## src/rtl/mp_adder_arbiter_if.sv

```systemverilog
// mp_adder_arbiter_if: client request/response bundle plus the adder-facing start/operand/result signals.
interface mp_adder_arbiter_if #(
   parameter int NUM_REQ = 4,
   parameter int OPERAND_WIDTH = 128
);
   logic [NUM_REQ-1:0] iReqValid, oReqReady, oRspValid, iRspReady;
   logic [NUM_REQ*OPERAND_WIDTH-1:0] iReqOpA, iReqOpB;
   logic [OPERAND_WIDTH:0] oRspRes, iAddRes;
   logic [OPERAND_WIDTH-1:0] oAddOpA, oAddOpB;
   logic oRspErr, oAddStart, iAddDone, oBusy;
   modport slave (
      input iReqValid, iReqOpA, iReqOpB, iRspReady, iAddRes, iAddDone,
      output oReqReady, oRspValid, oRspRes, oRspErr, oAddStart, oAddOpA, oAddOpB, oBusy
   );
   modport master (
      output iReqValid, iReqOpA, iReqOpB, iRspReady, iAddRes, iAddDone,
      input oReqReady, oRspValid, oRspRes, oRspErr, oAddStart, oAddOpA, oAddOpB, oBusy
   );
endinterface

```

## src/rtl/mp_adder_arbiter.sv

```systemverilog
// mp_adder_arbiter: round-robin sharing of one mp_adder among NUM_REQ clients, with a done watchdog.
module mp_adder_arbiter #(
   parameter int NUM_REQ = 4,
   parameter int OPERAND_WIDTH = 128,
   parameter int TIMEOUT_CYCLES = 64
) (
   input logic iClk,
   input logic iRst,
   mp_adder_arbiter_if.slave bus
);
   localparam int GW = $clog2(NUM_REQ);
   localparam int CW = TIMEOUT_CYCLES > 1 ? $clog2(TIMEOUT_CYCLES) : 1;
   typedef enum logic [1:0] {IDLE, START, WAIT, RESP} stateT;
   stateT state;
   logic [GW-1:0] g, ptr, grant;
   logic found, err, timeout;
   logic [CW-1:0] cnt;
   logic [OPERAND_WIDTH:0] res;
   logic [OPERAND_WIDTH-1:0] opA, opB;
   // descending scan so the lowest offset from ptr wins
   always_comb begin
      grant = '0;
      found = 1'b0;
      for (int k = NUM_REQ - 1; k >= 0; k--)
         if (bus.iReqValid[(int'(ptr) + k) % NUM_REQ]) begin
            grant = GW'((int'(ptr) + k) % NUM_REQ);
            found = 1'b1;
         end
   end
   assign timeout = TIMEOUT_CYCLES != 0 && cnt == CW'(TIMEOUT_CYCLES - 1);
   assign bus.oReqReady = (!iRst && state == IDLE && found) ? NUM_REQ'(1) << grant : '0;
   assign bus.oRspValid = state == RESP ? NUM_REQ'(1) << g : '0;
   assign bus.oRspRes = res;
   assign bus.oRspErr = err;
   assign bus.oAddStart = state == START;
   assign bus.oAddOpA = opA;
   assign bus.oAddOpB = opB;
   assign bus.oBusy = state != IDLE;
   always_ff @(posedge iClk or posedge iRst)
      if (iRst) begin
         state <= IDLE;
         g <= '0;
         ptr <= '0;
         opA <= '0;
         opB <= '0;
         res <= '0;
         err <= 1'b0;
         cnt <= '0;
      end else
         case (state)
            IDLE:
               if (found) begin
                  opA <= bus.iReqOpA[int'(grant)*OPERAND_WIDTH +: OPERAND_WIDTH];
                  opB <= bus.iReqOpB[int'(grant)*OPERAND_WIDTH +: OPERAND_WIDTH];
                  g <= grant;
                  err <= 1'b0;
                  state <= START;
               end
            START: begin
               cnt <= '0;
               state <= WAIT;
            end
            WAIT:
               if (bus.iAddDone) begin
                  res <= bus.iAddRes;
                  err <= 1'b0;
                  state <= RESP;
               end else if (timeout) begin
                  res <= '0;
                  err <= 1'b1;
                  state <= RESP;
               end else
                  cnt <= cnt + 1'b1;
            RESP:
               if (bus.iRspReady[g]) begin
                  ptr <= (int'(g) == NUM_REQ - 1) ? '0 : g + 1'b1;
                  state <= IDLE;
               end
            default: state <= IDLE;
         endcase
endmodule

```

## src/flat_wrapper.sv

```systemverilog
// flat-port wrapper written by rule: the top's interface ports become plain ports
module mp_adder_arbiter_flat 
#(
   parameter int NUM_REQ = 4,
   parameter int OPERAND_WIDTH = 128,
   parameter int TIMEOUT_CYCLES = 64
)
  (iClk, iRst, bus_iReqValid, bus_iReqOpA, bus_iReqOpB, bus_iRspReady, bus_iAddRes, bus_iAddDone, bus_oReqReady, bus_oRspValid, bus_oRspRes, bus_oRspErr, bus_oAddStart, bus_oAddOpA, bus_oAddOpB, bus_oBusy);
  mp_adder_arbiter_if #(.NUM_REQ(NUM_REQ), .OPERAND_WIDTH(OPERAND_WIDTH)) bus_i ();
  input logic iClk;
  input logic iRst;
  input wire logic [$bits(bus_i.iReqValid)-1:0] bus_iReqValid;
  input wire logic [$bits(bus_i.iReqOpA)-1:0] bus_iReqOpA;
  input wire logic [$bits(bus_i.iReqOpB)-1:0] bus_iReqOpB;
  input wire logic [$bits(bus_i.iRspReady)-1:0] bus_iRspReady;
  input wire logic [$bits(bus_i.iAddRes)-1:0] bus_iAddRes;
  input wire logic [$bits(bus_i.iAddDone)-1:0] bus_iAddDone;
  output wire logic [$bits(bus_i.oReqReady)-1:0] bus_oReqReady;
  output wire logic [$bits(bus_i.oRspValid)-1:0] bus_oRspValid;
  output wire logic [$bits(bus_i.oRspRes)-1:0] bus_oRspRes;
  output wire logic [$bits(bus_i.oRspErr)-1:0] bus_oRspErr;
  output wire logic [$bits(bus_i.oAddStart)-1:0] bus_oAddStart;
  output wire logic [$bits(bus_i.oAddOpA)-1:0] bus_oAddOpA;
  output wire logic [$bits(bus_i.oAddOpB)-1:0] bus_oAddOpB;
  output wire logic [$bits(bus_i.oBusy)-1:0] bus_oBusy;
  assign bus_i.iReqValid = bus_iReqValid;
  assign bus_i.iReqOpA = bus_iReqOpA;
  assign bus_i.iReqOpB = bus_iReqOpB;
  assign bus_i.iRspReady = bus_iRspReady;
  assign bus_i.iAddRes = bus_iAddRes;
  assign bus_i.iAddDone = bus_iAddDone;
  assign bus_oReqReady = bus_i.oReqReady;
  assign bus_oRspValid = bus_i.oRspValid;
  assign bus_oRspRes = bus_i.oRspRes;
  assign bus_oRspErr = bus_i.oRspErr;
  assign bus_oAddStart = bus_i.oAddStart;
  assign bus_oAddOpA = bus_i.oAddOpA;
  assign bus_oAddOpB = bus_i.oAddOpB;
  assign bus_oBusy = bus_i.oBusy;
  mp_adder_arbiter #(.NUM_REQ(NUM_REQ), .OPERAND_WIDTH(OPERAND_WIDTH), .TIMEOUT_CYCLES(TIMEOUT_CYCLES)) u_core (.iClk(iClk), .iRst(iRst), .bus(bus_i));
endmodule
```

## config.mk

```make
export PLATFORM = ihp-sg13g2
export DESIGN_NAME = mp_adder_arbiter_flat
export DESIGN_NICKNAME = d
export VERILOG_FILES = /design/src/rtl/mp_adder_arbiter_if.sv /design/src/rtl/mp_adder_arbiter.sv /design/src/flat_wrapper.sv
export SDC_FILE = /design/constraint.sdc
export NUM_CORES = 1
export LEC_CHECK = 0
export ABC_AREA = 0
export ABC_CLOCK_PERIOD_IN_PS = 8850
export BUFFER_PORTS_ARGS = -buffer_cell sg13g2_buf_2
export CAP_MARGIN = 10
export CORE_AREA = 20 20 515 518
export CTS_CLUSTER_DIAMETER = 150
export CTS_CLUSTER_SIZE = 5
export DETAILED_ROUTE_END_ITERATION = 12
export DIE_AREA = 0 0 535 538
export GPL_TIMING_DRIVEN = 0
export PLACE_DENSITY = 0.5
export SLEW_MARGIN = 5
export SYNTH_ARGS = -nofsm -noshare
export SYNTH_HDL_FRONTEND = slang
export SYNTH_SLANG_ARGS = --single-unit
```

## constraint.sdc

```tcl
create_clock -name iClk -period 8.85 [get_ports iClk]
set_clock_uncertainty 0.05 [all_clocks]
set_input_delay 0.4425 -clock iClk [delete_from_list [all_inputs] [get_ports iClk]]
set_output_delay 0.4425 -clock iClk [all_outputs]
set_load 0.03 [all_outputs]
```

==> results of run 1 <==
==> critical path: stages, from the launching register on <==
cell	delay (ns)
dfrbpq_1	0.19
buf_8	0.07
buf_1	0.20
inv_8	0.06
a221oi_1	0.25
buf_8	0.14
buf_1	0.51
buf_16	0.22
buf_1	0.70
buf_16	0.24
buf_1	0.24
and3_1	0.18
o21ai_1	0.13
a22oi_1	0.11
==> flip-flops by register name, summed over array words and instances (netlist names) <==
signal / count
u_core.bus.oRspErr: 1
u_core.state: 2
u_core.ptr: 2
u_core.bus.oAddOpA: 128
u_core.cnt: 6
u_core.bus.oRspRes: 129
u_core.bus.oAddOpB: 128
u_core.g: 2
==> layout make-up <==
| cell class | count | area [sq um] |
|---|---|---|
| inverter | 652 | 3569 |
| buffer | 306 | 5382 |
| clock buffer | 97 | 4400 |
| timing repair buffer | 1910 | 16680 |
| antenna | 2 | 10.89 |
| sequential | 398 | 19500 |
| multi-input combinational | 1497 | 16680 |
| clock inverter | 2 | 10.89 |
| fill | 17080 | 178600 |
==> cells in the final DEF (no fill, tap or decap), drive strengths merged <==
cell / synthesis / layout
a21o: 4 / 4
a21oi: 260 / 260
a221oi: 263 / 263
a22oi: 389 / 389
and2: 6 / 6
and3: 261 / 261
antennanp: 0 / 2
buf: 306 / 2313
dfrbpq: 398 / 398
inv: 652 / 654
mux4: 1 / 1
nand2: 11 / 11
nand2b: 2 / 2
nand3: 7 / 7
nor2: 12 / 12
nor2b: 4 / 4
nor3: 6 / 6
o21ai: 268 / 268
or2: 2 / 2
xor2: 1 / 1
==> layer usage <==
layer / track usage, % / vias to the layer above / wire (microns)
Metal1: - / 14550 / -
Metal2: 26.31 / 16110 / 127000
Metal3: 27.96 / 1522 / 178500
Metal4: 0.5752 / 164 / 13920
Metal5: 0.1678 / - / 1982
==> how the worst max path moves through the flow <==
stage / startpoint / endpoint
after global routing: u_core.ptr[1] / u_core.bus.oAddOpB[25]
after global placement: iRst / u_core.bus.oAddOpA[74]
after detailed placement: bus_iReqValid[3] / u_core.bus.oAddOpB[25]
after floorplan: iRst / bus_oReqReady[0]
after CTS: u_core.ptr[1] / u_core.bus.oAddOpB[25]
final: u_core.ptr[1] / u_core.bus.oAddOpB[25]
==> cells by family after synthesis <==
| family | count (synthesis) | synth area share [%] |
|---|---|---|
| flops | 398 | 43.22 |
| mux | 1 | 0.08445 |
| simple gates | 311 | 8.284 |
| compound gates | 1184 | 28.54 |
| xor+xnor | 1 | 0.03217 |
| buf+inv | 958 | 19.84 |
==> where the power goes <==
part	internal [uW]	switching, uW
logic	1900	3700
clock network	1590	762
registers	3630	361
total	7120	4820
==> stage by stage <==
stage | TNS, ns | utilization (%)
floorplan | 0 | -
global placement | -900.62 | 24.19
detailed placement | 0 | 25.24
CTS | 0 | 27.04
global route | 0 | 27.05
finish | 0 | 27.05
==> results by stage, run 1 <==
STA:
- The number of hold-slack violations in the final timing report came to 0.
- Setup slack on the critical path of the routed design comes to 5.388 ns.
- The max-fanout violation count is 1.
- The number of max-slew violations in the final report is 0.
- For the finished layout, the period the worst path requires is 3.462 ns.
- The smallest hold slack is 0.2039 ns.
- Setup repair after global routing left no endpoint under its margin.
- Setup violations remaining at the end of the flow were counted as 0.
- For this run, the top clock speed supported by timing is 288.8 MHz.
- The share of the cycle needed by the critical path after routing is 39.12%.
- Measured against its own limit, the worst slew margin works out to 62.69%.
- For the pin with the worst max-slew slack, the measured transition is 0.9356 ns.

Synth:
- After synthesis, the cell types taking the most area are dfrbpq_1 (43%), a22oi_1 (9.4%), a221oi_1 (8.5%).
- The number of instances in the synthesized netlist is 2853.
- In this run, synthesis produced a sequential element count of 398.
- Yosys instantiated no cell more often than inv_1.
- The number of different library cells in the post-synthesis netlist is 28.
- In this run the biggest area consumer among cell types represents 43.22% of the synthesized area.
- The most used flip-flop cell after synthesis is dfrbpq_1.
- The warning count from the yosys run is 1.
- The netlist area before placement is 45130 sq um.
- The number of nets in the synthesized netlist is 4017.
- After synthesis, the most frequently instantiated cells are inv_1 (649), dfrbpq_1 (398), a22oi_1 (389).
- The biggest area consumer among synthesized cells is dfrbpq_1.
- In this run the mean area of a mapped cell was 15.82 sq um.
- Sequential cells were found to cover 43.22% of the synthesized design area.

Placement:
- The post-detailed-placement cell area is 61780 sq um.
- The placer congestion estimate is 0.7067.
- After legalization and detailed placement, the total HPWL measured 286.8 mm.
- Once placement completed, the tool counted placed cells totaling 4759.
- The post-placement setup slack is 5.209 ns.
- The count of buffers added on input and output ports is 1554.

Detailed routing:
- The total iterations of the first detailed-routing run is 5.
- In the routed layout, each cell is associated on average with a via count of 6.651.
- The final wirelength is 321.4 mm.
- The routed layout has 32.35k vias.
- In the routed design, unresolved DRC markers number 0.
- The routed wirelength normalized by instance count is 66.08 microns.
- Once detail routing completed, the nets flagged for antenna violations numbered 0.
- For this block, the initial DRC count from the detailed router was 2725.

Cells and area:
- The net count of the finished layout is 6026.
- The layout cell share with drive strength beyond 1 is 40.25%.
- With fillers left out, the area of the finished cells amounts to 66230 sq um.
- The non-filler instance count after layout is 4864.
- The area growth from synthesis to layout is 46.76%.

CTS:
- The TritonCTS clock tree is built.
- Once the clock tree was built, the setup fixing pass inserted 0 buffers.
- The H-tree was split into 4 levels.
- The number of buffers added to fix hold violations after cts is 0.
- At the later pin of the worst-skew pair, clock insertion delay measures 0.36 ns.
- The buffer depth of the longest clock path is 3.
- CTS placed an instance of buf_16 at the clock tree root.
- Clock-pin slew was measured on the worst setup and hold paths at 0.03 ns.
- Counting the buffers created by CTS gives 97.
- The clock drives 398 sinks.
- Gates resized during post-CTS repair numbered 0.

Critical path:
- The worst register-to-register path begins at u_core.ptr[1].
- In this run the critical register-to-register path is captured at u_core.bus.oAddOpB[25].
- STA classifies the critical path startpoint as a flip-flop.
- The slack of the worst reg-to-reg path is 5.39 ns.
- The critical path class is flip-flop to flip-flop.
- Measured in cells, the most critical reg-to-reg path has a length of 13.
- The worst endpoint required time is 9.02 ns.
- The critical path capture point type is a flip-flop.
- The critical-path maximum fanout is 8.
- For the worst setup path, the data arrival time is 3.63 ns.

Global routing:
- The via count of the first global-routing pass is 32.80k.
- For this run the aggregate overflow at the end of global routing stands at 0.
- The wire length of the first global-routing pass is 397.4 mm.
- The pin count of the biggest net entering global routing is 17.
- The initial antenna violation count is 54.
- Across every metal layer, demand over resource in global routing totals 13.83%.

Floorplanning:
- The total area inside the core boundary comes to 244800 sq um.
- The count of inserted tapcells is 0.
- The initial core utilization is 18.43%.
- The width of the die is 535 microns.
- After floorplanning, the core was divided into 131 placement rows.
- The total I/O pin count is 1560.
- The y dimension of the die is 538 microns.
- The die covers 287800 sq um.

Power:
- In this run the static leakage power is 11.58 uW.
- The maximum vdd ir drop is 3912 uV.
- In this run the power density over the cells is 180.6 nW/um^2.
- The total power is 11960 uW.

Hold path:
- The tightest min-delay check is of the primary input to flip-flop type.
- The end point of the worst hold path is u_core.bus.oRspRes[56].
- In this run the most critical hold path is launched from bus_iAddRes[56].
- Along the worst hold path, the cell count comes to 3.

Outcome:
- The final reports fail on fanout limit.
- The flow ran to the end, but the final reports show violations.

Flow run:
- The max-capacitance violation count is 0.
No activity file was read; power rests on OpenSTA's default activity.
==> run 2, diff against run 1 <==
--- a/config.mk
+++ b/config.mk
@@ -6,7 +6,7 @@
 export NUM_CORES = 1
 export LEC_CHECK = 0
 export ABC_AREA = 0
-export ABC_CLOCK_PERIOD_IN_PS = 8850
+export ABC_CLOCK_PERIOD_IN_PS = 3300
 export BUFFER_PORTS_ARGS = -buffer_cell sg13g2_buf_2
 export CAP_MARGIN = 10
 export CORE_AREA = 20 20 515 518
==> constraint.sdc (replaced) <==
create_clock -name iClk -period 3.3 [get_ports iClk]
set_clock_uncertainty 0.05 [all_clocks]
set_input_delay 0.165 -clock iClk [delete_from_list [all_inputs] [get_ports iClk]]
set_output_delay 0.165 -clock iClk [all_outputs]
set_load 0.03 [all_outputs]
==> run 2 against run 1 <==
Compared with the run above:
- the run still ends with fanout limit unresolved
- register-to-register slack got worse by 5.3 ns
- hold slack got worse by 0.13 ns
- die area stayed put
- final area grew 22%
==> results by stage, run 2 (same netlist as run 1, synthesis figures left out) <==
CTS:
- The TritonCTS clock tree is built.
- The buffer depth of the longest clock path is 3 (unchanged).
- The clock latency of the later-clocked register in the worst-skew pair is 0.37 ns (about the same).
- The H-tree level count was 4 (unchanged).
- The clock sink total is 398 (unchanged).
- The number of buffers added for setup after CTS is 0 (unchanged).
- The root buffer cell is buf_16.
- The clock edge transition at the registers on the reported setup and hold paths came to 0.02 ns (about the same).
- The number of CTS-inserted buffers is 97 (unchanged).

Detailed routing:
- The via density per instance is 6.488 (-2.4%).
- The initial detailed-routing violation count is 3961 (+45%).
- The routed length on Metal2 came to 133.9 mm (+5.5%).
- The final wirelength came to 336.3 mm (+4.6%).
- The number of vias after detailed routing is 37.39k (+16%).
- The total iterations of the first detailed-routing run is 5 (unchanged).
- The Metal3 wire length came to 179.7 mm (+0.70%).
- The number of nets with antenna violations after routing was 0 (unchanged).
- The post-route DRC violation count came to 0 (unchanged).
- The routed wirelength normalized by instance count is 58.36 microns (-12%).
- The Metal4 routed wirelength was 19.28 mm (+38%).

Floorplanning:
- The standard-cell row count is 131 (unchanged).
- The y dimension of the die was 538 microns (unchanged).
- The total I/O pin count is 1560 (unchanged).
- The full die area is 287800 sq um (unchanged).
- The initial core utilization was 18.43% (unchanged).
- The area of the core region is 244800 sq um (unchanged).
- The width of the die is 535 microns (unchanged).
- The count of inserted tapcells came to 0 (unchanged).

Power:
- The leakage power figure is 11.00 uW (-5.0%).
- The areal power density over the cells was 420.4 nW/um^2 (+130%).
- The maximum vdd ir drop is 7617 uV (+95%).
- The total power is 34030 uW (+180%).

Critical path:
- The critical path capture point type is a flip-flop.
- The worst setup path is of the flip-flop to flip-flop kind.
- In this run the worst setup path begins at u_core.ptr[1].
- Walking the worst path, the cells encountered are buf_8 > buf_1 > inv_8 > a21o_1 > a221oi_1 > buf_4 > buf_8 > buf_2 > buf_4 > buf_1 > a221oi_1 > dlygate4sd3_1 > a22oi_1 > dlygate4sd3_1.
- The worst endpoint required time came to 3.48 ns (-5.54 ns).
- The critical-path maximum fanout is 8 (unchanged).
- The data arrival time at the worst-slack endpoint came to 3.34 ns (-0.29 ns).
- The slowest stage of the critical path is the dlygate4sd3_1 cell.
- The type of element launching the critical path is a flip-flop.
- The worst register-to-register path begins at u_core.ptr[1].
- The delay of the slowest cell on the worst path came to 0.44 ns (-0.26 ns).

Global routing:
- The global-route usage over all layers is 14.46% (+0.63 points).
- The Metal4 capacity usage during global routing is 0.9223% (+0.35 points).
- The initial antenna violation count was 50 (-7.4%).
- The global-route Metal3 utilization came to 28.16% (+0.20 points).
- The global routing stage identified its most utilized layer as Metal2.
- The Metal2 layer usage reported by global route was 28.39% (+2.1 points).
- The wire length of the first global-routing pass came to 425.0 mm (+6.9%).
- The via count of the first global-routing pass is 37.17k (+13%).
- The pin count of the biggest net entering global routing is 17 (unchanged).
- The global-route congestion overflow total was 0 (unchanged).

Placement:
- The count of port buffers added during placement is 1554 (unchanged).
- The half-perimeter wire length after detailed placement is 287.6 mm (+0.30%).
- The placer congestion estimate is 0.7033 (-0.48%).
- The post-detailed-placement cell area is 61790 sq um (about the same).

STA:
- The number of hold-slack violations in the final timing report came to 0 (unchanged).
- The smallest hold slack was 0.07036 ns (-0.1335 ns).
- The number of max-slew violations in the final report is 0 (unchanged).
- The share of the cycle needed by the critical path after routing is 95.88% (+57 points).
- The total setup violations reported at the end of the flow is 0 (unchanged).
- The fmax was 316.0 MHz (+9.4%).
- Setup repair after global routing left no endpoint under its margin.
- The clock period minus final worst setup slack is 3.164 ns (-0.2981 ns).
- The transition time of the tightest slew-check pin came to 0.7482 ns (-0.1874 ns).
- The max-fanout violation count is 2 (+1).
- The worst slew margin relative to its limit is 70.16% (+7.5 points).

Cells and area:
- The library cell used most frequently in the layout, excluding fill and tap cells, is buf_2.
- The area added between synthesis and finish is 79.36%.
- The filler cell count in the final layout is 16.01k (-6.3%).
- The area of all placed cells without fillers is 80950 sq um (+22%).
- The number of flip-flops under the largest register name is 129 (unchanged).
- The top cell types in the final layout, fill and taps aside, are buf_2 (1700), dlygate4sd3_1 (900), inv_1 (648), dfrbpq_1 (398), a22oi_1 (389).
- The net count of the finished layout is 6925 (+15%).
- The layout cell share with drive strength beyond 1 is 34.15% (-6.1 points).
- The final cell utilization of the core is 33.06% (+6.0 points).

Outcome:
- The checks that failed: fanout limit.
- The flow ran to the end, but the final reports show violations.

Hold path:
- The beginning of the worst hold path is bus_iReqOpB[245].
- The tightest min-delay check is of the primary input to flip-flop type.

Flow run:
- The max-capacitance violation count came to 0 (unchanged).
run 2: final timing paths:
path / endpoint / slack, ns / cells after the start
worst max-delay path: u_core.bus.oAddOpA[112] / 0.14 / 14
worst min-delay path: u_core.bus.oAddOpB[117] / 0.07 / 3
worst max register to register: u_core.bus.oAddOpA[112] / 0.14 / 14
worst min register to register: u_core.bus.oAddOpA[2] / 0.25 / 2
max in group asynchronous: u_core.bus.oRspRes[117] / 1.61 / 7
min in group asynchronous: u_core.bus.oAddOpB[5] / 0.46 / 4
run 2: power breakdown:
part	internal, uW	switching, uW	total [uW]
logic	6740	10300	17000
clock network	4260	2030	6290
registers	9740	999	10700
run 2: repair_timing:
action	4_1_cts	5_1_grt
endpoints found under the hold margin	380	2
hold buffers	898	2
resized for setup	4	4
endpoints found under the setup margin	147	62
run 2: cell type report:
cell class                 count  area [sq um]  share of cell area [%]
timing repair buffer        2809         31390                   38.77
sequential                   398         19500                   24.09
multi-input combinational   1497         16680                   20.61
buffer                       306          5382                   6.648
clock buffer                  97          4400                   5.436
inverter                     652          3574                   4.416
antenna                        3         16.33                 0.02017
clock inverter                 1         7.258                0.008966
run 2: per-layer routing:
| metal | part of all wire, % | vias up |
|---|---|---|
| Metal3 | 53 | 2399 |
| Metal2 | 40 | 18420 |
| Metal5 | 1.0 | - |
| Metal4 | 5.7 | 229 |
| Metal1 | - | 16350 |
run 2: stage by stage:
| stage | worst slack [ns] | TNS (ns) | instances |
|---|---|---|---|
| after floorplan | 1.013 | 0 | 2853 |
| after global placement | -0.5701 | -46.10 | 4407 |
| after detailed placement | -0.2653 | -14.15 | 4759 |
| after CTS | 0.007548 | 0 | 5755 |
| after global routing | 0.003726 | 0 | 5762 |
| final | 0.1358 | 0 | 5763 |
run 2: critical path: cells and delay by family, from the launching register on:
family / cells / cell delay, ns
buf+inv: 10 / 2.30
compound gates: 4 / 0.49
flops: 1 / 0.19
==> run 3, diff against run 2 <==
--- a/config.mk
+++ b/config.mk
@@ -6,7 +6,7 @@
 export NUM_CORES = 1
 export LEC_CHECK = 0
 export ABC_AREA = 0
-export ABC_CLOCK_PERIOD_IN_PS = 3300
+export ABC_CLOCK_PERIOD_IN_PS = 3600
 export BUFFER_PORTS_ARGS = -buffer_cell sg13g2_buf_2
 export CAP_MARGIN = 10
 export CORE_AREA = 20 20 515 518
==> constraint.sdc (replaced) <==
create_clock -name iClk -period 3.6 [get_ports iClk]
set_clock_uncertainty 0.05 [all_clocks]
set_input_delay 0.18 -clock iClk [delete_from_list [all_inputs] [get_ports iClk]]
set_output_delay 0.18 -clock iClk [all_outputs]
set_load 0.03 [all_outputs]
==> run 3 against run 2 <==
Compared with the run above:
- sequential power decreased by 8%
- critical path depth unchanged
- first-iteration DRC count decreased by 7.8%
- sequential cell count unchanged
- setup slack got worse by 0.040 ns
- via count decreased by 2.3%
- the run still ends with fanout limit unresolved
- total power decreased by 8.8%
- hold slack got worse by 0.0073 ns
- sequential share of layout area increased by 0.47 points
- cell count decreased by 1.7%
==> results by stage, run 3 (same netlist as run 1, synthesis figures left out) <==
Detailed routing:
- The number of vias after detailed routing is 36.55k (-2.3%).
- The routed length on Metal2 came to 131.8 mm (-1.6%).
- The routed wirelength normalized by instance count came to 58.90 microns (+0.92%).
- The number of nets with antenna violations after routing is 0 (unchanged).
- The Metal4 routed wirelength is 19.44 mm (+0.85%).
- The post-route DRC violation count came to 0 (unchanged).
- The via density per instance is 6.449 (-0.60%).
- The top layer reached by signal wires is Metal5.
- The total iterations of the first detailed-routing run is 5 (unchanged).
- The final wirelength came to 333.8 mm (-0.76%).
- The Metal3 wire length came to 179.5 mm (-0.13%).
- The initial detailed-routing violation count is 3651 (-7.8%).

Placement:
- The placed instance count is 4759 (unchanged).
- The half-perimeter wire length after detailed placement is 287.6 mm (unchanged).
- The post-detailed-placement cell area is 61790 sq um (unchanged).
- The count of port buffers added during placement is 1554 (unchanged).
- The placer congestion estimate is 0.7033 (unchanged).

STA:
- Setup repair after global routing left no endpoint under its margin.
- The number of max-slew violations in the final report is 0 (unchanged).
- The worst slew margin relative to its limit is 69.27% (-0.89 points).
- The clock period minus final worst setup slack is 3.505 ns (+0.3403 ns).
- The number of hold-slack violations in the final timing report is 0 (unchanged).
- The max-fanout violation count came to 1 (-1).
- The transition time of the tightest slew-check pin is 0.7704 ns (+0.02224 ns).
- The share of the cycle needed by the critical path after routing came to 97.35% (+1.5 points).
- The fmax was 285.3 MHz (-9.7%).
- The total setup violations reported at the end of the flow is 0 (unchanged).

Hold path:
- The path with the worst hold slack has its endpoint at u_core.bus.oAddOpB[114].
- The worst hold path cell count is 3 (unchanged).
- The beginning of the worst hold path is bus_iReqOpB[114].
- The class of the worst hold path is primary input to flip-flop.

Global routing:
- The initial antenna violation count is 49 (-2.0%).
- The pin count of the biggest net entering global routing came to 17 (unchanged).
- The via count of the first global-routing pass is 36.68k (-1.3%).
- The global-route usage over all layers was 14.35% (-0.11 points).
- The wire length of the first global-routing pass is 420.8 mm (-0.99%).
- The global-route congestion overflow total came to 0 (unchanged).

Cells and area:
- The area of all placed cells without fillers came to 79400 sq um (-1.9%).
- The non-filler instance count after layout was 5667 (-1.7%).
- Leaving out fill and tap cells, the most frequent cells in the layout are buf_2 (1698), dlygate4sd3_1 (806), inv_1 (648), dfrbpq_1 (398), a22oi_1 (389).
- The filler cell count in the final layout is 16.14k (+0.82%).
- The multi-input logic area was 16680 sq um (unchanged).
- Leaving out fill and tap cells, the most frequent cell in the layout is buf_2.
- The layout cell share with drive strength beyond 1 is 34.68% (+0.53 points).
- The area used by sequential logic in the layout is 19500 sq um (unchanged).
- The number of flip-flops under the largest register name is 129 (unchanged).
- The net count of the finished layout is 6831 (-1.4%).
- The area added between synthesis and finish is 75.92%.

Floorplanning:
- The initial core utilization is 18.43% (unchanged).
- The width of the die is 535 microns (unchanged).
- The standard-cell row count is 131 (unchanged).
- The total I/O pin count was 1560 (unchanged).
- The count of inserted tapcells was 0 (unchanged).
- The y dimension of the die is 538 microns (unchanged).
- The full die area is 287800 sq um (unchanged).
- The area of the core region is 244800 sq um (unchanged).

Critical path:
- The type of element launching the critical path is a flip-flop.
- The signal on the critical path passes through buf_8 > buf_1 > inv_8 > a221oi_1 > buf_8 > buf_1 > buf_16 > buf_1 > buf_8 > buf_1 > a21oi_1 > o21ai_1 > a22oi_1 > dlygate4sd3_1.
- The worst endpoint required time is 3.78 ns (+0.30 ns).
- The worst setup path is of the flip-flop to flip-flop kind.
- The depth of the worst register-to-register path is 14 (unchanged).
- The data arrival time at the worst-slack endpoint is 3.69 ns (+0.35 ns).
- The worst reg2reg path startpoint is u_core.ptr[1].
- The slack of the worst reg-to-reg path came to 0.1 ns (-0.04 ns).
- The family of cells with the greatest summed delay on the critical path is buffers and inverters.
- The delay of the slowest cell on the worst path came to 0.50 ns (+0.06 ns).
- The logic depth of the worst setup path including buffers is 14 (unchanged).
- The cell occurring most often along the worst timing path is buf_1.
- The cell with the biggest individual delay on the critical path is buf_1.
- The critical path capture point type is a flip-flop.
- The buffering stage count on the worst path with inverters included was 10 (unchanged).
- The destination of the worst register-to-register timing path is u_core.bus.oAddOpA[12].
- The critical-path maximum fanout came to 8 (unchanged).

Power:
- The total power is 31040 uW (-8.8%).
- The maximum vdd ir drop is 6961 uV (-8.6%).
- The areal power density over the cells is 390.9 nW/um^2 (-7.0%).
- The leakage power figure is 11.06 uW (+0.50%).

CTS:
- The buffer depth of the longest clock path is 3 (unchanged).
- The clock latency of the later-clocked register in the worst-skew pair is 0.36 ns (about the same).
- The clock edge transition at the registers on the reported setup and hold paths came to 0.02 ns (about the same).
- The clock sink total is 398 (unchanged).
- The TritonCTS clock tree is built.
- CTS placed an instance of buf_16 at the clock tree root.
- The number of CTS-inserted buffers is 97 (unchanged).
- The H-tree level count was 4 (unchanged).

Flow run:
- The max-capacitance violation count came to 0 (unchanged).

Outcome:
- The final reports fail on fanout limit.
- The flow ran to the end, but the final reports show violations.
==> run 3: cell types whose count changed in the layout (fill, tap and decap cells not counted), sizes merged <==
cell	previous run	this run
dlygate4sd3	900	806
antennanp	3	1
==> run 3: repair_timing <==
item	4_1_cts	5_1_grt
setup endpoints to repair	0	73
setup buffers	0	0
endpoints found under the hold margin	366	3
gates resized for setup	0	6
hold buffers	803	3
==> run 3: metal layers <==
metal / vias up / GRT usage (%)
Metal1: 16170 / -
Metal2: 17890 / 28.02
Metal3: 2276 / 28.15
Metal4: 213 / 0.8865
Metal5: - / 0.2284
==> run 3: stage by stage <==
| step | hold WS, ns | TNS [ns] | setup WS (ns) | utilization (%) |
|---|---|---|---|---|
| after floorplan | 0.2260 | 0 | 1.283 | - |
| after global placement | 0.2284 | -14.52 | -0.2851 | 24.20 |
| after detailed placement | 0.2366 | 0 | 0.03467 | 25.24 |
| after CTS | 0.0004047 | 0 | 0.002944 | 32.40 |
| after global routing | 0.003989 | 0 | 0.006665 | 32.43 |
| final | 0.06307 | 0 | 0.09547 | 32.43 |
==> run 3: worst min-delay path: cells and delay by family <==
kind | cells | cell delay (ns)
AO/OA/AOI/OAI | 2 | 0.15
buffers and inverters | 1 | 0.05
==> run 3: worst max path at each step <==
stage,start,to,slack (ns)
CTS,u_core.ptr[1],u_core.bus.oAddOpA[74],0.003
global route,u_core.ptr[1],u_core.bus.oAddOpA[12],0.007
finish,u_core.ptr[1],u_core.bus.oAddOpA[12],0.1
global placement,iRst,u_core.bus.oAddOpA[81],-0.29
floorplan,iRst,bus_oReqReady[0],1.28
detailed placement,u_core.ptr[1],u_core.bus.oAddOpB[90],0.03
==> run 3: final cells by class <==
class | count | area share, %
antenna | 1 | 0.006856
buffer | 306 | 6.778
clock buffer | 97 | 5.542
clock inverter | 1 | 0.009141
inverter | 652 | 4.502
multi-input combinational | 1497 | 21.01
sequential | 398 | 24.56
timing repair buffer | 2715 | 37.59
==> run 3: power by group <==
part,switching [uW],internal [uW]
logic,9330,6080
clock network,1860,3900
registers,920,8930
total,12100,18900
